This design was run with a modified .lib file in place of the original IHP SG13G2 PDK's. Gate delays, capacitances and power were changed (see the excerpt below), so these are not the results of the original IHP SG13G2. The PDK's .lef, .gds and wire RC files are unchanged.

[src/rtl/decode_pkg.sv]
// Shared types and constants for the ARM-style decode stage.
package decode_pkg;

    typedef enum logic [1:0] {
        CLS_DP  = 2'b00,
        CLS_MEM = 2'b01,
        CLS_BR  = 2'b10,
        CLS_UND = 2'b11
    } instr_class_t;

    typedef logic [3:0] reg_idx_t;

    localparam reg_idx_t    R15_IDX   = 4'd15;
    localparam logic [31:0] PC_OFFSET = 32'd8;
    localparam logic [3:0]  CMD_CMP   = 4'b1010;

    typedef struct packed {
        reg_idx_t     a1;
        reg_idx_t     a2;
        reg_idx_t     a3;
        logic [31:0]  r15;
        logic [31:0]  imm;
        logic         regw;
        logic         memw;
        instr_class_t cls;
    } bundle_t;

endpackage

[src/rtl/decode_stage_hazard_scoreboard.sv]
// Pending-write scoreboard for decode_stage; only built with DECODE_HAZARD_EN.
module hazard_scoreboard
    import decode_pkg::*;
(
    input  logic     clk,
    input  logic     rst,
    input  logic     chk_valid,
    input  reg_idx_t src1,
    input  reg_idx_t src2,
    input  reg_idx_t dst,
    input  logic     use_src1,
    input  logic     use_src2,
    input  logic     use_dst,
    input  logic     set_en,
    input  reg_idx_t set_idx,
    input  logic     clr_en,
    input  reg_idx_t clr_idx,
    output logic     hazard
);

    logic [15:0] pending;
    logic [15:0] set_mask;
    logic [15:0] clr_mask;

    assign set_mask = set_en ? (16'd1 << set_idx) : 16'd0;
    assign clr_mask = clr_en ? (16'd1 << clr_idx) : 16'd0;

    // A set and a clear on the same register in one cycle leaves it pending.
    always_ff @(posedge clk or posedge rst) begin
        if (rst) begin
            pending <= '0;
        end else begin
            pending <= (pending & ~clr_mask) | set_mask;
        end
    end

    assign hazard = chk_valid && ((use_src1 && pending[src1]) ||
                                  (use_src2 && pending[src2]) ||
                                  (use_dst  && pending[dst]));

endmodule

[src/rtl/decode_stage.sv]
// Single-entry decode stage with valid/ready handshake and flush.
// Define DECODE_HAZARD_EN to add the pending-write scoreboard and stall counter.
module decode_stage
    import decode_pkg::*;
(
    input  logic        clk,
    input  logic        rst,
    input  logic        in_valid,
    input  logic [31:0] in_instr,
    input  logic [31:0] in_pc,
    output logic        in_ready,
    input  logic        out_ready,
    input  logic        flush,
    input  logic        wb_valid,
    input  logic [3:0]  wb_rd,
    output logic        out_valid,
    output logic [3:0]  out_A1,
    output logic [3:0]  out_A2,
    output logic [3:0]  out_A3,
    output logic [31:0] out_R15,
    output logic [31:0] out_imm,
    output logic        out_regw,
    output logic        out_memw,
    output logic [1:0]  out_class,
    output logic [15:0] stall_cnt
);

    function automatic bundle_t decode(input logic [31:0] instr, input logic [31:0] pc);
        bundle_t b;
        b.cls  = instr_class_t'(instr[27:26]);
        b.a1   = instr[19:16];
        b.a3   = instr[15:12];
        b.a2   = (b.cls == CLS_MEM) ? instr[15:12] : instr[3:0];
        b.r15  = pc + PC_OFFSET;
        b.regw = 1'b0;
        b.memw = 1'b0;
        b.imm  = '0;
        case (b.cls)
            CLS_DP: begin
                b.regw = (instr[24:21] != CMD_CMP);
                b.imm  = {24'd0, instr[7:0]};
            end
            CLS_MEM: begin
                b.regw = instr[20];
                b.memw = !instr[20];
                b.imm  = {20'd0, instr[11:0]};
            end
            CLS_BR:  b.imm = {{6{instr[23]}}, instr[23:0], 2'b00};
            default: b.imm = '0;
        endcase
        return b;
    endfunction

    bundle_t dec_p0;
    bundle_t bundle_p1;
    logic    vld_p1;
    logic    hazard;
    logic    accept;

    assign dec_p0   = decode(in_instr, in_pc);
    assign in_ready = !rst && (!vld_p1 || out_ready) && !hazard && !flush;
    assign accept   = in_valid && in_ready;

    // p0 -> p1: output register; flush wins over a simultaneous accept
    always_ff @(posedge clk or posedge rst) begin
        if (rst) begin
            vld_p1    <= 1'b0;
            bundle_p1 <= '0;
        end else if (flush) begin
            vld_p1 <= 1'b0;
        end else if (accept) begin
            vld_p1    <= 1'b1;
            bundle_p1 <= dec_p0;
        end else if (out_ready) begin
            vld_p1 <= 1'b0;
        end
    end

`ifdef DECODE_HAZARD_EN
    logic use_src1;
    logic use_src2;

    assign use_src1 = (dec_p0.cls == CLS_DP) || (dec_p0.cls == CLS_MEM);
    assign use_src2 = (dec_p0.cls == CLS_DP) || dec_p0.memw;

    hazard_scoreboard u_scoreboard (
        .clk      (clk),
        .rst      (rst),
        .chk_valid(in_valid),
        .src1     (dec_p0.a1),
        .src2     (dec_p0.a2),
        .dst      (dec_p0.a3),
        .use_src1 (use_src1),
        .use_src2 (use_src2),
        .use_dst  (dec_p0.regw),
        .set_en   (accept && dec_p0.regw && (dec_p0.a3 != R15_IDX)),
        .set_idx  (dec_p0.a3),
        .clr_en   (wb_valid),
        .clr_idx  (wb_rd),
        .hazard   (hazard)
    );

    always_ff @(posedge clk or posedge rst) begin
        if (rst) begin
            stall_cnt <= '0;
        end else if (hazard && (stall_cnt != 16'hFFFF)) begin
            stall_cnt <= stall_cnt + 16'd1;
        end
    end
`else
    logic unused_wb;

    assign unused_wb = ^{wb_valid, wb_rd};
    assign hazard    = 1'b0;
    assign stall_cnt = '0;
`endif

    assign out_valid = vld_p1;
    assign out_A1    = bundle_p1.a1;
    assign out_A2    = bundle_p1.a2;
    assign out_A3    = bundle_p1.a3;
    assign out_R15   = bundle_p1.r15;
    assign out_imm   = bundle_p1.imm;
    assign out_regw  = bundle_p1.regw;
    assign out_memw  = bundle_p1.memw;
    assign out_class = bundle_p1.cls;

endmodule
[config.mk]
export PLATFORM = ihp-sg13g2
export DESIGN_NAME = decode_stage
export DESIGN_NICKNAME = d
export VERILOG_FILES = /design/src/rtl/decode_pkg.sv /design/src/rtl/decode_stage_hazard_scoreboard.sv /design/src/rtl/decode_stage.sv
export SDC_FILE = /design/constraint.sdc
export NUM_CORES = 1
export LEC_CHECK = 0
export BUFFER_PORTS_ARGS = -buffer_cell sg13g2_buf_2
export CAP_MARGIN = 20
export CORE_UTILIZATION = 49
export DETAILED_ROUTE_END_ITERATION = 16
export GPL_TIMING_DRIVEN = 0
export LIB_FILES = /design/modified/sg13g2_stdcell_typ_1p20V_25C.lib
export PLACE_DENSITY = 0.9
export REMOVE_ABC_BUFFERS = 1
export SETUP_SLACK_MARGIN = 0.3
export SYNTH_ARGS = -nofsm -noshare
export SYNTH_HDL_FRONTEND = slang
export SYNTH_HIERARCHICAL = 1
export SYNTH_SLANG_ARGS = --single-unit
[constraint.sdc]
create_clock -name clk -period 2.1 [get_ports clk]
set_clock_uncertainty 0.2 [all_clocks]
set_input_delay 0.105 -clock clk [delete_from_list [all_inputs] [get_ports clk]]
set_output_delay 0.105 -clock clk [all_outputs]
set_load 0.01 [all_outputs]
[ihp-sg13g2_excerpts/config.mk]
# From ihp-sg13g2/config.mk (excerpt)
# A value set with ?= is a default, which the design's own settings replace.
export DONT_USE_CELLS += \
sg13g2_lgcp_1 \
sg13g2_sighold \
sg13g2_slgcp_1 \
sg13g2_dfrbp_2
export MIN_ROUTING_LAYER    ?= Metal2
export MAX_ROUTING_LAYER    ?= Metal5
[ihp-sg13g2_excerpts/tech.lef]
# From ihp-sg13g2/lef/sg13g2_tech.lef (excerpt)
LAYER Metal2
  TYPE ROUTING ;
  DIRECTION VERTICAL ;
  PITCH 0.48 ;
  WIDTH 0.20 ;
END Metal2
LAYER Metal3
  TYPE ROUTING ;
  DIRECTION HORIZONTAL ;
  PITCH 0.42 ;
  WIDTH 0.20 ;
END Metal3
LAYER Metal4
  TYPE ROUTING ;
  DIRECTION VERTICAL ;
  PITCH 0.48 ;
  WIDTH 0.20 ;
END Metal4
LAYER Metal5
  TYPE ROUTING ;
  DIRECTION HORIZONTAL ;
  PITCH 0.42 ;
  WIDTH 0.20 ;
END Metal5
# From ihp-sg13g2/lef/sg13g2_stdcell.lef (excerpt)
SITE CoreSite
  CLASS CORE ;
  SIZE 0.48 BY 3.78 ;
END CoreSite
[ihp-sg13g2_excerpts/setRC.tcl]
# From ihp-sg13g2/setRC.tcl (excerpt)
# Resistance in kohm and capacitance in pF, per um of wire. Final timing uses extracted values instead.
set_layer_rc -layer Metal2 -resistance 2.53519E-03 -capacitance 1.69121E-04
set_layer_rc -layer Metal3 -resistance 1.54329E-03 -capacitance 1.82832E-04
set_layer_rc -layer Metal4 -resistance 6.31424E-04 -capacitance 1.66454E-04
set_layer_rc -layer Metal5 -resistance 6.84051E-04 -capacitance 8.57431E-05
set_wire_rc -signal -resistance 2.07259E-03 -capacitance 1.73072E-04
set_wire_rc -clock -resistance 2.48603E-03 -capacitance 1.44812E-04
[ihp-sg13g2_excerpts/modified/cells.lib]
/* modified .lib: these are not the original PDK's values */
/* Excerpt of the modified library that the flow read. Cells: for some kinds of gate, the type with
   the most total area after synthesis (run 1). Some cells of the worst setup path after layout (run
   1) are included. Some of that path's arcs have their delay table, with only the index points near
   the path's slews and loads. Of an arc's conditions, only those that set its delay on the path are
   kept. The other tables are samples, cut to their first index points. Everything else is left out.
   */
/* /design/modified/sg13g2_stdcell_typ_1p20V_25C.lib (modified) */
library (sg13g2_stdcell_typ_1p20V_25C) {
  delay_model : table_lookup;
  capacitive_load_unit (1,pf);
  leakage_power_unit : "1pW";
  time_unit : "1ns";
  voltage_unit : "1V";
  nom_voltage : 1.2;
  power_lut_template (POWER_7x7ds1) {
    variable_1 : input_transition_time;
    variable_2 : total_output_net_capacitance;
  }
  lu_table_template (TIMING_DELAY_7x7ds1) {
    variable_1 : input_net_transition;
    variable_2 : total_output_net_capacitance;
  }
  power_lut_template (passive_POWER_7x1ds1) {
    variable_1 : input_transition_time;
  }
  cell (sg13g2_a22oi_1) {
    area : 10.8486;
    cell_leakage_power : 62.4893;
    pin (Y) {
      direction : "output";
      function : "!((A1*A2)+(B1*B2))";
      timing () {
        related_pin : "A1";
        timing_sense : negative_unate;
        timing_type : combinational;
        cell_rise (TIMING_DELAY_7x7ds1) {
          index_1 ("0.0186, 0.0966");
          index_2 ("0.001, 0.0234");
          values ( \
            "0.0367712, 0.126174", \
            "0.055779, 0.148822" \
          );
        }
      }
    }
    pin (A1) {
      direction : "input";
      capacitance : 0.00294843;
    }
    pin (A2) {
      direction : "input";
      capacitance : 0.00294091;
    }
    pin (B1) {
      direction : "input";
      capacitance : 0.00288598;
    }
    pin (B2) {
      direction : "input";
      capacitance : 0.00286462;
    }
  }
  cell (sg13g2_and3_1) {
    area : 12.7008;
    cell_leakage_power : 64.5313;
    pin (X) {
      direction : "output";
      function : "(A*B*C)";
      timing () {
        related_pin : "B";
        timing_sense : positive_unate;
        timing_type : combinational;
        cell_rise (TIMING_DELAY_7x7ds1) {
          index_1 ("0.0966, 0.174");
          index_2 ("0.001, 0.0234");
          values ( \
            "0.0973357, 0.154477", \
            "0.114417, 0.172807" \
          );
        }
      }
    }
    pin (A) {
      direction : "input";
      capacitance : 0.00210465;
    }
    pin (B) {
      direction : "input";
      capacitance : 0.00208696;
    }
    pin (C) {
      direction : "input";
      capacitance : 0.00209366;
    }
  }
  cell (sg13g2_buf_1) {
    area : 7.2576;
    cell_leakage_power : 70.6029;
    pin (X) {
      direction : "output";
      function : "A";
    }
    pin (A) {
      direction : "input";
      capacitance : 0.00215022;
    }
  }
  cell (sg13g2_dfrbpq_1) {
    area : 48.9888;
    cell_leakage_power : 398.202;
    pin (Q) {
      direction : "output";
      function : "IQ";
      timing () {
        related_pin : "CLK";
        timing_sense : non_unate;
        timing_type : rising_edge;
        cell_rise (TIMING_DELAY_7x7ds1) {
          index_1 ("0.0186, 0.0966");
          index_2 ("0.001, 0.0234");
          values ( \
            "0.161001, 0.228203", \
            "0.199699, 0.267493" \
          );
        }
      }
    }
    pin (CLK) {
      direction : "input";
      capacitance : 0.00271429;
      internal_power () {
        rise_power (passive_POWER_7x1ds1) {
          index_1 ("0.0186, 0.0966");
          values ( \
            "0.0114887, 0.0110869" \
          );
        }
      }
    }
    pin (D) {
      direction : "input";
      capacitance : 0.00139123;
    }
    pin (RESET_B) {
      direction : "input";
      capacitance : 0.00498493;
    }
    ff (IQ,IQN) {
      clear : "RESET_B'";
      clocked_on : "CLK";
      next_state : "D";
    }
  }
  cell (sg13g2_dlygate4sd3_1) {
    area : 16.3296;
    pin (X) {
      direction : "output";
      function : "A";
      timing () {
        related_pin : "A";
        timing_sense : positive_unate;
        timing_type : combinational;
        cell_fall (TIMING_DELAY_7x7ds1) {
          index_1 ("0.0186, 0.0966");
          index_2 ("0.001, 0.0234, 0.039");
          values ( \
            "0.305091, 0.371494, 0.405047", \
            "0.341764, 0.408147, 0.44126" \
          );
        }
      }
    }
    pin (A) {
      direction : "input";
      capacitance : 0.00142666;
    }
  }
  cell (sg13g2_inv_1) {
    area : 5.4432;
    cell_leakage_power : 45.9923;
    pin (Y) {
      direction : "output";
      function : "!(A)";
      timing () {
        related_pin : "A";
        timing_sense : negative_unate;
        timing_type : combinational;
        cell_rise (TIMING_DELAY_7x7ds1) {
          index_1 ("0.0186, 0.0966");
          index_2 ("0.001, 0.0234");
          values ( \
            "0.0220042, 0.0908397", \
            "0.0426217, 0.136296" \
          );
        }
      }
    }
    pin (A) {
      direction : "input";
      capacitance : 0.00329757;
    }
  }
  cell (sg13g2_mux2_1) {
    area : 18.144;
    cell_leakage_power : 100.999;
    pin (X) {
      direction : "output";
      function : "(!S*A0)+(S*A1)";
      timing () {
        related_pin : "A0";
        timing_sense : positive_unate;
        timing_type : combinational;
        cell_rise (TIMING_DELAY_7x7ds1) {
          index_1 ("0.0186, 0.0966, 0.174");
          index_2 ("0.001, 0.0234, 0.039");
          values ( \
            "0.0847611, 0.160528, 0.208152", \
            "0.122863, 0.198986, 0.246714", \
            "0.14879, 0.225872, 0.273753" \
          );
        }
      }
    }
    pin (A0) {
      direction : "input";
      capacitance : 0.00344788;
    }
    pin (A1) {
      direction : "input";
      capacitance : 0.00357692;
    }
    pin (S) {
      direction : "input";
      capacitance : 0.00626238;
    }
  }
  cell (sg13g2_nand2_1) {
    area : 7.2576;
    cell_leakage_power : 63.3716;
    pin (Y) {
      direction : "output";
      function : "!(A*B)";
      internal_power () {
        related_pin : "B";
        rise_power (POWER_7x7ds1) {
          index_1 ("0.0186, 0.0966, 0.174");
          index_2 ("0.001, 0.0234");
          values ( \
            "0.00222505, 0.00239335", \
            "0.00205104, 0.00223807", \
            "0.00218375, 0.00216773" \
          );
        }
      }
    }
    pin (A) {
      direction : "input";
      capacitance : 0.00279935;
    }
    pin (B) {
      direction : "input";
      capacitance : 0.00288878;
    }
  }
  cell (sg13g2_nand4_1) {
    area : 10.8864;
    pin (Y) {
      direction : "output";
      function : "!(A*B*C*D)";
      timing () {
        related_pin : "B";
        timing_sense : negative_unate;
        timing_type : combinational;
        cell_fall (TIMING_DELAY_7x7ds1) {
          index_1 ("0.0186, 0.0966, 0.174, 0.3294");
          index_2 ("0.001, 0.0234, 0.039");
          values ( \
            "0.0505685, 0.176931, 0.263788", \
            "0.0689442, 0.19967, 0.286953", \
            "0.0820306, 0.221232, 0.309157", \
            "0.100939, 0.260448, 0.352043" \
          );
        }
      }
    }
    pin (A) {
      direction : "input";
      capacitance : 0.0027849;
    }
    pin (B) {
      direction : "input";
      capacitance : 0.00292003;
    }
    pin (C) {
      direction : "input";
      capacitance : 0.0029382;
    }
    pin (D) {
      direction : "input";
      capacitance : 0.00290936;
    }
  }
  cell (sg13g2_nor2b_1) {
    area : 9.072;
    cell_leakage_power : 75.5496;
    pin (Y) {
      direction : "output";
      function : "!(A+!B_N)";
      timing () {
        related_pin : "A";
        timing_sense : negative_unate;
        timing_type : combinational;
        cell_rise (TIMING_DELAY_7x7ds1) {
          index_1 ("0.0186, 0.0966, 0.174");
          index_2 ("0.001, 0.0234");
          values ( \
            "0.0310834, 0.147917", \
            "0.0512636, 0.178957", \
            "0.0621423, 0.208386" \
          );
        }
      }
    }
    pin (A) {
      direction : "input";
      capacitance : 0.00321583;
    }
    pin (B_N) {
      direction : "input";
      capacitance : 0.00249252;
    }
  }
  cell (sg13g2_o21ai_1) {
    area : 9.072;
    cell_leakage_power : 75.984;
    pin (Y) {
      direction : "output";
      function : "!((A1+A2)*B1)";
      timing () {
        related_pin : "A2";
        timing_sense : negative_unate;
        timing_type : combinational;
        cell_rise (TIMING_DELAY_7x7ds1) {
          index_1 ("0.0186, 0.0966, 0.174");
          index_2 ("0.001, 0.0234, 0.039");
          values ( \
            "0.0444477, 0.164437, 0.246039", \
            "0.066802, 0.191514, 0.273384", \
            "0.0824919, 0.217964, 0.300167" \
          );
        }
      }
      internal_power () {
        related_pin : "B1";
        rise_power (POWER_7x7ds1) {
          index_1 ("0.0186, 0.0966");
          index_2 ("0.001, 0.0234, 0.039");
          values ( \
            "0.00186423, 0.00242956, 0.00242117", \
            "0.00169541, 0.00216974, 0.00221264" \
          );
        }
      }
    }
    pin (A1) {
      direction : "input";
      capacitance : 0.0028321;
    }
    pin (A2) {
      direction : "input";
      capacitance : 0.0028061;
    }
    pin (B1) {
      direction : "input";
      capacitance : 0.00269609;
    }
  }
  cell (sg13g2_or2_1) {
    area : 9.072;
    cell_leakage_power : 83.8734;
    pin (X) {
      direction : "output";
      function : "(A+B)";
      timing () {
        related_pin : "A";
        timing_sense : positive_unate;
        timing_type : combinational;
        cell_rise (TIMING_DELAY_7x7ds1) {
          index_1 ("0.0186, 0.0966, 0.174");
          index_2 ("0.001, 0.0234, 0.039");
          values ( \
            "0.0479117, 0.10399, 0.140908", \
            "0.0795008, 0.136024, 0.172987", \
            "0.0998725, 0.157134, 0.194063" \
          );
        }
      }
    }
    pin (A) {
      direction : "input";
      capacitance : 0.00293781;
    }
    pin (B) {
      direction : "input";
      capacitance : 0.00273357;
    }
  }
  cell (sg13g2_tielo) {
    area : 7.2576;
    cell_leakage_power : 41.0721;
    pin (L_LO) {
      direction : "output";
      function : "0";
    }
  }
  cell (sg13g2_xor2_1) {
    area : 14.5152;
    cell_leakage_power : 164.487;
    pin (X) {
      direction : "output";
      function : "(A^B)";
      timing () {
        related_pin : "B";
        timing_sense : positive_unate;
        timing_type : combinational;
        when : "!A";
        cell_fall (TIMING_DELAY_7x7ds1) {
          index_1 ("0.0186, 0.0966, 0.174");
          index_2 ("0.001, 0.0234");
          values ( \
            "0.0833934, 0.146132", \
            "0.115543, 0.17977", \
            "0.137436, 0.203279" \
          );
        }
      }
    }
    pin (A) {
      direction : "input";
      capacitance : 0.00499838;
    }
    pin (B) {
      direction : "input";
      capacitance : 0.00446798;
    }
  }
}
The following results are with the modified .lib, not the original.
## After elaboration in Yosys (flattened, before gate mapping)

Cells that the tools add are included.

- Reduce and logical (&&, ||, !) cells: 11
- $add $sub $neg: 1
- Muxes and demuxes: 7
- Eq/ne operators: 3
- Bitwise gates (word level): 1

Operators with widths:

| operator | count |
|---|---|
| $pmux 32 s3 | 1 |
| $add 32x4->32 const B | 1 |
| $logic_not 1->1 | 4 |
| $mux 1 | 4 |
| $mux 4 | 1 |
| $ne 4x4->1 const B | 1 |
| $logic_and 1x1->1 | 3 |
| $reduce_bool 3->1 | 1 |
| $eq 2x1->1 const B | 1 |
| $eq 2x2->1 const B | 1 |
| $logic_not 2->1 | 1 |
| $pmux 1 s2 | 1 |
| $reduce_and 2->1 | 1 |
| $logic_or 1x1->1 | 1 |
| $not 1->1 | 1 |

- Bits of input ports: 74
- Register bits after elaboration: 81
- Output and inout bits: 98

## Logic depth before layout (Yosys ltp)

Gate-level depths: netlist (run 1).

- Depth after elaboration: 7
- Gate-level depth with buffers: 8
- Mapped depth without buffers: 5

## Worst setup path after synthesis (run 1)

OpenSTA, ideal clock, no wires.

- Kind: flip-flop to flip-flop
- From: register vld_p1, in the netlist out_valid
- To: register bundle_p1 (netlist bit out_A1[2])
- Path slack: 1.015 ns
- Buffers on the path: 2
- Arrival time: 0.758 ns
- Data required time: 1.773 ns
- Cell stages (with the launch flop): 7
- Period minus slack after synthesis: 1.085 ns
- Setup time: 0.127 ns
- Path through: dfrbpq_1 -> nand2b_1 -> and2_1 -> nand2_1 -> buf_2 -> buf_2 -> mux2_1

- Longest elaborated chain between the ends: 6

Ends and longest elaborated chain:

| what | RTL line | RTL |
|---|---|---|
| start: declaration | decode_stage.sv:56 | `logic vld_p1;` |
| start signal: assignment | decode_stage.sv:67 | `vld_p1 <= 1'b0;` |
| start signal: assignment | decode_stage.sv:70 | `vld_p1 <= 1'b0;` |
| start signal: assignment | decode_stage.sv:72 | `vld_p1 <= 1'b1;` |
| $logic_not 1->1 | decode_stage.sv:61 | `assign in_ready = !rst && (!vld_p1 \|\| out_ready) && !hazard && !flush;` |
| $logic_or 1x1->1 | decode_stage.sv:61 |  |
| $logic_and 1x1->1 (2 in a row) | decode_stage.sv:61 |  |
| net in_ready | decode_stage.sv:11 | `output logic in_ready,` |
| $logic_and 1x1->1 | decode_stage.sv:62 | `assign accept = in_valid && in_ready;` |
| $reduce_and 2->1 (no source line) | - |  |
| end signal: assignment | decode_stage.sv:73 | `bundle_p1 <= dec_p0;` |
| end: declaration | decode_stage.sv:55 | `bundle_t bundle_p1;` |

The timed path passes the listed nets, and every way through them passes these cells.
A chain may end at the register's enable or synchronous reset.

## Final worst setup path (run 1)

- From: input in_pc[6]
- To: register bundle_p1 (netlist bit out_R15[28])

- Longest elaborated chain between the ends: 1

Ends and longest elaborated chain:

| what | RTL line | RTL |
|---|---|---|
| start: declaration | decode_stage.sv:10 | `input logic [31:0] in_pc,` |
| $add 32x4->32 | decode_stage.sv:34 | `b.r15 = pc + PC_OFFSET;` |

No other way between the ends.

## Cells and area after synthesis (run 1), for the excerpt's cell types

Cells by type:

| cell type | count | area of all instances (µm²) |
|---|---|---|
| dfrbpq_1 | 75 | 3674.2 |
| nand2_1 | 85 | 616.9 |
| o21ai_1 | 61 | 553.4 |
| buf_1 | 35 | 254.0 |
| mux2_1 | 14 | 254.0 |
| xor2_1 | 17 | 246.8 |
| a22oi_1 | 10 | 108.5 |
| nand4_1 | 7 | 76.2 |
| and3_1 | 4 | 50.8 |
| nor2b_1 | 5 | 45.4 |
| inv_1 | 5 | 27.2 |
| or2_1 | 1 | 9.1 |
| tielo | 1 | 7.3 |
| other types (17) | 54 | 676.8 |
| all cells | 374 | 6600.4 |

## Cell delays on the worst setup path of the routed design (run 1)

Extracted parasitics: loads include the wires, and delays are computed at the effective capacitance, not at the whole load.

- Kind: input port to flip-flop
- Input arrival: 0.1050 ns

Arcs:

| cell type | timing arc | edge in and out | wire delay to the input (ns) | slew at the input (ns) | load capacitance (pF) | cell delay (ns) |
|---|---|---|---|---|---|---|
| dlygate4sd3_1 | A to X | rise to rise | 0.0000 | 0.0000 | 0.0073 | 0.3036 |
| buf_2 | A to X | rise to rise | 0.0001 | 0.0420 | 0.0103 | 0.0694 |
| and4_1 | D to X | rise to rise | 0.0001 | 0.0278 | 0.0291 | 0.1815 |
| and3_1 | B to X | rise to rise | 0.0007 | 0.1013 | 0.0050 | 0.1085 |
| buf_1 | A to X | rise to rise | 0.0000 | 0.0296 | 0.0278 | 0.1124 |
| buf_1 | A to X | rise to rise | 0.0003 | 0.1012 | 0.0333 | 0.1514 |
| nand4_1 | B to Y | rise to fall | 0.0003 | 0.1204 | 0.0083 | 0.1164 |
| xor2_1 | B to X | fall to fall | 0.0001 | 0.0928 | 0.0049 | 0.1251 |
| dlygate4sd3_1 | A to X | fall to fall | 0.0001 | 0.0618 | 0.0066 | 0.3418 |
| o21ai_1 | A2 to Y | fall to rise | 0.0001 | 0.0396 | 0.0017 | 0.0542 |

- Arrival time: 1.6710 ns
- Data required time: 2.0442 ns
- Path slack: 0.3732 ns

The following results are with the modified .lib, not the original.
==> flow_metrics.tcl, run 1 <==
set metrics [dict create \
    outcome "finished with violations" \
    failed_checks "max-fanout violations" \
    clock_latency_ns 0.27 \
    worstHoldPathType "in2async" \
    synthXorXnorAreaFrac 0.0616 \
    num_antenna_cells 0 \
    num-nets-final 720 \
    netSwitchingFraction 0.188 \
    cts_tree "done" \
    cp_slowest_cell "sg13g2_dlygate4sd3_1" \
    drtPass1Iterations 4 \
    worst_pin_slew_ns 0.206 \
    initial_core_util 0.503 \
    routabilityCongestion 0.583 \
    total_power_mw 4.08 \
    area_used_by_multi_input_combinational_logic_mm2 0.00247 \
    p_int_mw 3.32 \
    worstSetupPathType "in2reg" \
    dr.first_iter.drc_count 305 \
    grt_pass1_wl_mm 27.5 \
    final.period_utilization 0.822 \
    fin_crit_ns 1.73 \
    proportion_of_power_drawn_by_flip_flops_and_latches 0.585 \
    routed_via_density 5.78 \
    syn_area_mm2 0.00660 \
    clock_power_share 0.255 \
    floorplan.die.height_um 151 \
    grt_antenna_before_repair 0 \
    vias_in_the_first_global_route 3748 \
    global_routing_usage_summed_across_all_routing_layers 0.111 \
    die_w_um 151 \
    finalHoldViolCount 0 \
    leakage_nw 209 \
    cts_htree_levels 4 \
    layout_commonest_cell "sg13g2_buf_2" \
    cts_sinks 75 \
    clkSlewWorstSetupHoldPaths_ns 0.03 \
    ys.warnings.count 3 \
    critPathLaunchType "input pin" \
    drt_wl_total_mm 18.8 \
    post_drt_wl_per_cell_um 29.0 \
    floorplan.die_area_mm2 0.0228 \
    worst_ir_drop_vdd_uv 8610 \
    clk_root_buffer_cell "sg13g2_buf_4" \
    critical_path_required_ns 2.04 \
    fmax_ghz 0.579 \
    critical_path_s_largest_stage_delay_ns 0.34 \
    routed-via-count 3753 \
    setup.worst_path.end_class "register" \
    pin_count_of_the_biggest_net_entering_global_routing 17 \
    cts-root-to-sink-buffers 2 \
    number_of_cell_rows 30 \
    detailedPlacementHpwl_mm 12.3 \
    pwr_density_cell_mw_per_mm2 416 \
    share_of_total_power_in_combinational_logic 0.161 \
    worst_path_cell_trace "dlygate4sd3_1 > buf_2 > and4_1 > and3_1 > buf_1 > buf_1 > nand4_1 > xor2_1 > dlygate4sd3_1 > o21ai_1" \
    post_synth_and_or_nand_nor_area_fraction 0.165 \
    globalRoute.totalOverflow 0 \
    final_layout_size_suffix_gt1_frac 0.262 \
    unrepaired_setup_endpoints_after_global_routing "false" \
    area_growth_from_synthesis_to_final_layout_pct 48.9 \
    cts_made_buffers 17 \
    drcViolationCount 0 \
    layout.cells.non_filler 649 \
    number_of_instances_in_the_synthesized_netlist 374 \
    max_fanout_violation_count 1 \
    taps 0 \
    whs_ns 0.00985 \
    place_inst 537 \
    drt.antenna.violating_nets 0 \
    synth_top_cell_area_share 0.557 \
    report.final.slew_viol_count 0 \
    top_level_ports 172 \
    core_region_area_mm2 0.0131 \
    mean_instance_size_in_the_synthesized_netlist_um2 17.6 \
    max-cap-violations 0 \
    path_max_fanout 8 \
    synth-seq-area-share 0.557 \
    muxShareOfSynthArea 0.0385 \
    finalSetupViolCount 0 \
    netlist_top_cells_area "sg13g2_dfrbpq_1, sg13g2_nand2_1, sg13g2_o21ai_1" \
    yosysUniqueCellTypes 30 \
    synth_comb_area_leader "simple AND/OR/NAND/NOR gates" \
    number_of_flip_flops_and_latches_in_the_synthesized_netlist 75 \
    slew_headroom 0.918 \
    sequential_cell_area_mm2 0.00367 \
    port_buffers 145 \
    yosysTopAreaCell "sg13g2_dfrbpq_1" \
    p_switching_mw 0.769 \
    fillCellCount 534 \
    layout.cells.most_common_list "sg13g2_buf_2, sg13g2_dlygate4sd3_1, sg13g2_nand2_1, sg13g2_dfrbpq_1, sg13g2_o21ai_1" \
    critPathArrivalTime_ns 1.67 \
    compound_cell_area_share_of_the_yosys_netlist 0.108 \
]
## worst max-delay path, delay by kind of cell
family,cells,cell delay [ns]
AO/OA/AOI/OAI,1,0.05
XOR/XNOR,1,0.13
buffers and inverters,5,0.97
AND/OR/NAND/NOR,3,0.41
## sequential cells by signal (all words and copies together) (netlist names)
| name | flops |
|---|---|
| out_A2 | 4 |
| out_A3 | 4 |
| out_regw | 1 |
| out_memw | 1 |
| out_imm | 26 |
| out_valid | 1 |
| out_class | 2 |
| out_R15 | 32 |
| out_A1 | 4 |
## area by class of cell
| cell class | instances | area share |
|---|---|---|
| flip-flops and latches | 75 | 0.374 |
| tie cells | 16 | 0.0118 |
| repair buffers | 282 | 0.316 |
| clock buffers | 22 | 0.0445 |
| multi-input cells | 249 | 0.251 |
| inverters | 5 | 0.00277 |
## path summary, 6_finish.rpt
kind,slack (ns),end,cells after the start,startpoint
worst max-delay path,0.37,out_R15[28],10,in_pc[6]
worst min-delay path,0.01,out_R15[2],3,rst
worst max register to register,0.66,out_A3[2],8,out_valid
worst min register to register,0.06,out_R15[12],2,out_R15[12]
max in group asynchronous,1.22,out_imm[3],5,rst
min in group clk,0.06,out_R15[9],6,in_valid
## Yosys cell counts
cell,n
sg13g2_and2_1,2
sg13g2_nor4_1,3
sg13g2_nor2_2,1
sg13g2_inv_1,5
sg13g2_nand3_1,10
sg13g2_buf_2,3
sg13g2_o21ai_1,61
sg13g2_and4_1,3
sg13g2_a21oi_1,4
sg13g2_nand4_1,7
sg13g2_buf_8,3
sg13g2_buf_1,35
sg13g2_tielo,1
sg13g2_and3_1,4
sg13g2_nand2_1,85
sg13g2_a22oi_1,10
sg13g2_nor3_2,1
sg13g2_or2_1,1
sg13g2_nor2b_1,5
sg13g2_buf_4,2
sg13g2_a221oi_1,1
sg13g2_nand2b_1,1
sg13g2_xor2_1,17
sg13g2_and4_2,1
sg13g2_buf_16,1
sg13g2_dfrbpq_1,75
sg13g2_nor2_1,4
sg13g2_xnor2_1,11
sg13g2_mux2_1,14
sg13g2_nor3_1,3
## power by group through the flow
stage                     Clock, mW  Combinational (mW)  Sequential [mW]
after detailed placement          0               0.528             2.40
final                          1.04               0.656             2.39
after CTS                      1.05               0.641             2.38
after floorplan                   0               0.163             2.44
after global routing           1.12               0.708             2.40
after global placement            0               0.502             2.39
## kinds of logic (layout without fill, tap and decap cells)
kind of cell              Yosys count  after routing
DFF                                75             75
other                               1             16
and+or+nand+nor                   131            131
muxes                              14             14
xor gates and xnor gates           28             28
buffers and inverters              49            309
AOI/OAI and AO/OA                  76             76
## per-stage QoR
stage / cell area, µm² / worst slack, ns / TNS, ns / utilization
after global placement: 7600 / -0.619 / -60.09 / 0.579
final: 9830 / 0.373 / 0 / 0.749
after floorplan: 6280 / -0.147 / -2.79 / -
after CTS: 9810 / 0.315 / 0 / 0.748
after global routing: 9830 / 0.322 / 0 / 0.749
after detailed placement: 7940 / 0.687 / 0 / 0.605
## metal layers
| metal | up-vias | routed length [µm] | share of wire | track usage |
|---|---|---|---|---|
| Metal1 | 1840 | - | - | - |
| Metal2 | 1788 | 10600 | 0.56 | 0.310 |
| Metal4 | 0 | 802 | 0.043 | 0.00223 |
| Metal5 | - | 0 | 0 | 0 |
| Metal3 | 125 | 7400 | 0.39 | 0.150 |
## what timing repair did
item	4_1_cts	5_1_grt
endpoints found under the hold margin	74	0
setup buffers	0	2
gates resized for setup	0	0
hold buffers	88	0
setup endpoints to repair	0	1
Note: power is estimated with default switching activity, not from simulation.
==> inputs of run 2 (changes only) <==
CORE_UTILIZATION = 44   (was 49)
PLACE_DENSITY = 0.85   (was 0.9)
clock period = 1.4 ns   (was 2.1 ns; I/O delays follow)
The following results are with the modified .lib, not the original.
==> flow_metrics.tcl, run 2 (synthesis gave the netlist of run 1 again) <==
set metrics [dict create \
    slew_headroom 0.892 \
    summed_negative_setup_slack_over_all_endpoints_ns 0 \
    number_of_cell_rows 32 \
    taps 0 \
    unrepaired_setup_endpoints_after_global_routing "true" \
    final_layout_size_suffix_gt1_frac 0.305 \
    drtPass1Iterations 4 \
    finalSetupViolCount 0 \
    worstHoldPathType "in2reg" \
    fmax_ghz 0.891 \
    area_growth_from_synthesis_to_final_layout_pct 51.6 \
    critPathLaunchType "input pin" \
    path_buf_inv 2 \
    max_fanout_violation_count 1 \
    routabilityCongestion 0.558 \
    global_routing_usage_summed_across_all_routing_layers 0.0987 \
    worst_path_cell_trace "dlygate4sd3_1 > buf_2 > nand3_1 > nor4_1 > xnor2_1 > o21ai_1" \
    cp_slowest_cell "sg13g2_dlygate4sd3_1" \
    leakage_nw 273 \
    area_used_by_multi_input_combinational_logic_mm2 0.00249 \
    final_core_utilization 0.679 \
    place_inst 535 \
    grt_pass1_wl_mm 27.1 \
    reg2reg_slack_ns 0.32 \
    globalRoute.totalOverflow 0 \
    clk_root_buffer_cell "sg13g2_buf_4" \
    layout.cells.most_common_list "sg13g2_buf_2, sg13g2_nand2_1, sg13g2_dfrbpq_1, sg13g2_dlygate4sd3_1, sg13g2_o21ai_1" \
    crit-reg2reg-launch "out_valid" \
    setup.worst_path.end_class "register" \
    vias_in_the_first_global_route 3662 \
    num-nets-final 716 \
    sequential_cell_area_mm2 0.00368 \
    critPathArrivalTime_ns 1.07 \
    outcome "finished with violations" \
    routed-via-count 3650 \
    pin_count_of_the_biggest_net_entering_global_routing 17 \
    worst_pin_slew_ns 0.271 \
    drt.antenna.violating_nets 0 \
    path_max_fanout 7 \
    die_w_um 157 \
    layout.cells.non_filler 645 \
    fillCellCount 657 \
    routed_via_density 5.66 \
    failed_checks "negative hold slack, max-fanout violations" \
    timing.critical_path.max_delay_family "simple AND/OR/NAND/NOR gates" \
    whs_ns -0.190 \
    finalHoldViolCount 11 \
    metal3WireLength_mm 7.32 \
    num_antenna_cells 0 \
    max-cap-violations 0 \
    initial_core_util 0.448 \
    drt_wl_total_mm 18.6 \
    reg2reg_to "out_R15[28]" \
    drcViolationCount 0 \
    grt_antenna_before_repair 0 \
    fin_crit_ns 1.12 \
    cts-root-to-sink-buffers 2 \
    floorplan.die_area_mm2 0.0248 \
    final.period_utilization 0.802 \
    metal4WireLength_um 611 \
    report.final.slew_viol_count 0 \
    clock_latency_ns 0.26 \
    cts_sinks 75 \
    holdPathStages 3 \
    floorplan.die.height_um 157 \
    core_region_area_mm2 0.0147 \
    worst_ir_drop_vdd_uv 10700 \
    post_drt_wl_per_cell_um 28.9 \
    detailedPlacementHpwl_mm 12.5 \
    clkSlewWorstSetupHoldPaths_ns 0.03 \
    dr.first_iter.drc_count 235 \
    top_level_ports 172 \
    timing.reg2reg.worst_path_depth 9 \
    pwr_density_cell_mw_per_mm2 612 \
    routedLengthmetal2_mm 10.7 \
    cts_made_buffers 17 \
    total_power_mw 6.12 \
    port_buffers 145 \
    critical_path_s_largest_stage_delay_ns 0.30 \
    layout_commonest_cell "sg13g2_buf_2" \
    critical_path_required_ns 1.34 \
    cts_htree_levels 4 \
    cts_tree "done" \
    hold_end "out_R15[18]" \
    largest_register_ff_count 32 \
    worst_hold_startpoint "in_pc[18]" \
    worstSetupPathType "in2reg" \
]
-- run 2: cell types whose count changed in the layout (fill, tap and decap cells not counted), moves of 3 or more --
cell | before | now
sg13g2_dlygate4sd3_1 | 88 | 66
sg13g2_buf_16 | 0 | 3
sg13g2_buf_8 | 16 | 24
sg13g2_buf_4 | 1 | 13
sg13g2_buf_1 | 49 | 37
sg13g2_dlygate4sd2_1 | 0 | 7
-- run 2: area by class of cell --
cell class | instances | area share
Clock buffer | 22 | 0.0437
Timing Repair Buffer | 278 | 0.326
Multi-Input combinational cell | 249 | 0.249
Inverter | 5 | 0.00272
Tie cell | 16 | 0.0116
Sequential cell | 75 | 0.367
-- run 2: worst max path at each step --
stage                     cells after the start       from     endpoint  slack (ns)
after global placement                        4  out_valid     out_regw       -1.32
after CTS                                     7  out_valid    out_A1[0]        0.29
after floorplan                               4  out_valid    out_A1[0]       -0.85
final                                         6  in_pc[11]  out_R15[31]        0.28
after global routing                          8  out_valid    out_A3[0]        0.27
after detailed placement                      8  out_valid    out_A3[2]       -0.04
-- run 2: through the flow --
step,worst slack [ns],cell area [µm²]
2_1_floorplan,-0.847,6280
3_3_place_gp,-1.32,7600
3_5_place_dp,-0.0419,7930
4_1_cts,0.291,9690
5_1_grt,0.274,10000
6_report,0.277,10000
-- run 2: power by group --
group | internal [mW] | switching (mW)
clock network | 0.988 | 0.560
logic | 0.535 | 0.458
registers | 3.46 | 0.121
total | 4.98 | 1.14
-- run 2: repair_timing --
item	in CTS	in global routing
cloned	0	0
setup endpoints to repair	73	41
hold buffers	70	4
hold endpoints to repair	78	19
setup buffers	0	15
gates resized for setup	42	22
pin swaps	0	11
-- run 2: per-layer routing --
| metal | global-route usage | part of all wire |
|---|---|---|
| Metal2 | 0.271 | 0.57 |
| Metal5 | 0 | 0 |
| Metal4 | 0.00185 | 0.033 |
| Metal3 | 0.138 | 0.39 |
-- run 2: worst reg2reg max path, stage by stage (launching register included) --
cell and delay [ns]:
sg13g2_dfrbpq_2 0.19, sg13g2_nand2b_1 0.05, sg13g2_and2_1 0.07, sg13g2_nand2_2 0.03
sg13g2_buf_8 0.07, sg13g2_buf_4 0.08, sg13g2_buf_4 0.08, sg13g2_buf_4 0.10
sg13g2_nand2_1 0.05, sg13g2_o21ai_1 0.03
==> inputs of run 3 (changes only) <==
CORE_UTILIZATION = 49   (was 44)
PLACE_DENSITY = 0.9   (was 0.85)
clock period = 1.13 ns   (was 1.4 ns; I/O delays follow)
The following results are with the modified .lib, not the original.
==> flow_metrics.tcl, run 3 (synthesis gave the netlist of run 1 again) <==
set metrics [dict create \
    outcome "finished with violations" \
    failed_checks "negative hold slack, max-fanout violations" \
    cp-startpoint "out_valid" \
    layout_commonest_cell "sg13g2_buf_2" \
    whs_ns -0.255 \
    reg2reg_to "out_A3[2]" \
    worstSetupPathType "reg2reg" \
    grt_pass1_wl_mm 26.1 \
    post_drt_wl_per_cell_um 33.6 \
    worst_ir_drop_vdd_uv 12300 \
    worst_path_cell_trace "nand2b_1 > and2_2 > nand2_2 > buf_8 > buf_16 > buf_16 > buf_8 > mux2_1" \
    core_region_area_mm2 0.0131 \
    max-cap-violations 0 \
    cp_slowest_cell "sg13g2_dfrbpq_1" \
    setup.worst_path.end_class "register" \
    critPathArrivalTime_ns 1.05 \
    path_buf_inv 4 \
    leakage_nw 190 \
    drt.antenna.violating_nets 0 \
    port_buffers 145 \
    drcViolationCount 0 \
    cts_htree_levels 4 \
    num_antenna_cells 0 \
    cts_sinks 75 \
    final.period_utilization 0.971 \
    initial_core_util 0.503 \
    metal3WireLength_mm 8.80 \
    finalHoldViolCount 39 \
    fmax_ghz 0.911 \
    drt_wl_total_mm 22.1 \
    floorplan.die_area_mm2 0.0228 \
    detailedPlacementHpwl_mm 12.3 \
    timing.reg2reg.worst_path_depth 8 \
    routedLengthmetal2_mm 11.7 \
    report.final.slew_viol_count 0 \
    clock_latency_ns 0.27 \
    clkSlewWorstSetupHoldPaths_ns 0.03 \
    critical_path_s_largest_stage_delay_ns 0.19 \
    num-nets-final 730 \
    critPathLaunchType "register" \
    cts-root-to-sink-buffers 2 \
    top_level_ports 172 \
    worst_pin_slew_ns 0.262 \
    crit-reg2reg-launch "out_valid" \
    worstHoldPathType "in2reg" \
    dr.first_iter.drc_count 298 \
    layout.cells.most_common_list "sg13g2_buf_2, sg13g2_nand2_1, sg13g2_buf_8, sg13g2_buf_1, sg13g2_o21ai_1" \
    max_fanout_violation_count 1 \
    drtPass1Iterations 5 \
    die_w_um 151 \
    routabilityCongestion 0.583 \
    routed-via-count 4083 \
    clk_root_buffer_cell "sg13g2_buf_4" \
    path_max_fanout 8 \
    routed_via_density 6.20 \
    timing.critical_path.to "out_A3[2]" \
    finalSetupViolCount 0 \
    slew_headroom 0.896 \
    metal4WireLength_mm 1.60 \
    number_of_cell_rows 30 \
    vias_in_the_first_global_route 3563 \
    largest_register_ff_count 32 \
    cts_made_buffers 17 \
    timing.critical_path.depth 8 \
    cts_tree "done" \
    layout.cells.non_filler 659 \
    final_layout_size_suffix_gt1_frac 0.404 \
    area_growth_from_synthesis_to_final_layout_pct 64.3 \
    critical_path_required_ns 1.08 \
    floorplan.die.height_um 151 \
    taps 0 \
    place_inst 537 \
    grt_antenna_before_repair 0 \
    pin_count_of_the_biggest_net_entering_global_routing 17 \
    reg2reg_slack_ns 0.03 \
    postLayoutSetupSlackWorst_ns 0.0329 \
    timing.critical_path.max_delay_family "buffers and inverters" \
    fin_crit_ns 1.10 \
    globalRoute.totalOverflow 0 \
    dpl_worst_slack_ns -0.283 \
    unrepaired_setup_endpoints_after_global_routing "true" \
    pwr_density_cell_mw_per_mm2 755 \
    global_routing_usage_summed_across_all_routing_layers 0.105 \
]
==> run 3: routing by layer <==
| layer | track usage | share of wire | vias up |
|---|---|---|---|
| Metal4 | 0.00487 | 0.072 | 10 |
| Metal3 | 0.147 | 0.40 | 236 |
| Metal2 | 0.283 | 0.53 | 1978 |
| Metal1 | - | - | 1859 |
| Metal5 | 0 | 0.0015 | - |
==> run 3: repair_timing <==
item,4_1_cts,5_1_grt
pin swaps,24,21
hold buffers,44,1
setup buffers,8,48
endpoints found under the setup margin,115,150
resized for setup,72,108
endpoints found under the hold margin,77,50
cloned,0,0
==> run 3: per-stage QoR <==
stage | utilization | hold WS (ns) | power [mW] | instance area, µm² | setup TNS, ns
floorplan | - | -0.0733 | 4.83 | 6280 | -129.02
global route | 0.827 | -0.277 | 8.41 | 10800 | 0
CTS | 0.736 | -0.274 | 7.56 | 9650 | 0
detailed placement | 0.605 | -0.00827 | 5.43 | 7940 | -7.43
finish | 0.827 | -0.255 | 8.19 | 10800 | 0
global placement | 0.579 | -0.0170 | 5.38 | 7600 | -201.25
==> run 3: power by group <==
part / internal [mW] / switching [mW]
Sequential: 4.35 / 0.196
Combinational: 0.975 / 0.677
Clock: 1.23 / 0.763
Total: 6.55 / 1.63
==> run 3: how the worst min path moves through the flow <==
| stage | end | startpoint | cells past startpoint | slack [ns] |
|---|---|---|---|---|
| 2_1_floorplan | out_valid | flush | 1 | -0.07 |
| 3_3_place_gp | out_valid | flush | 2 | -0.02 |
| 3_5_place_dp | out_valid | flush | 2 | -0.008 |
| 4_1_cts | out_R15[3] | in_pc[3] | 2 | -0.27 |
| 5_1_grt | out_R15[3] | in_pc[3] | 2 | -0.28 |
| 6_report | out_R15[3] | in_pc[3] | 2 | -0.26 |
==> run 3: final cells by class <==
cell class | count | area (µm²)
Clock buffer | 22 | 437
Fill cell | 419 | 2270
Inverter | 5 | 27.2
Multi-Input combinational cell | 249 | 2520
Sequential cell | 75 | 3750
Tie cell | 16 | 116
Timing Repair Buffer | 292 | 3990
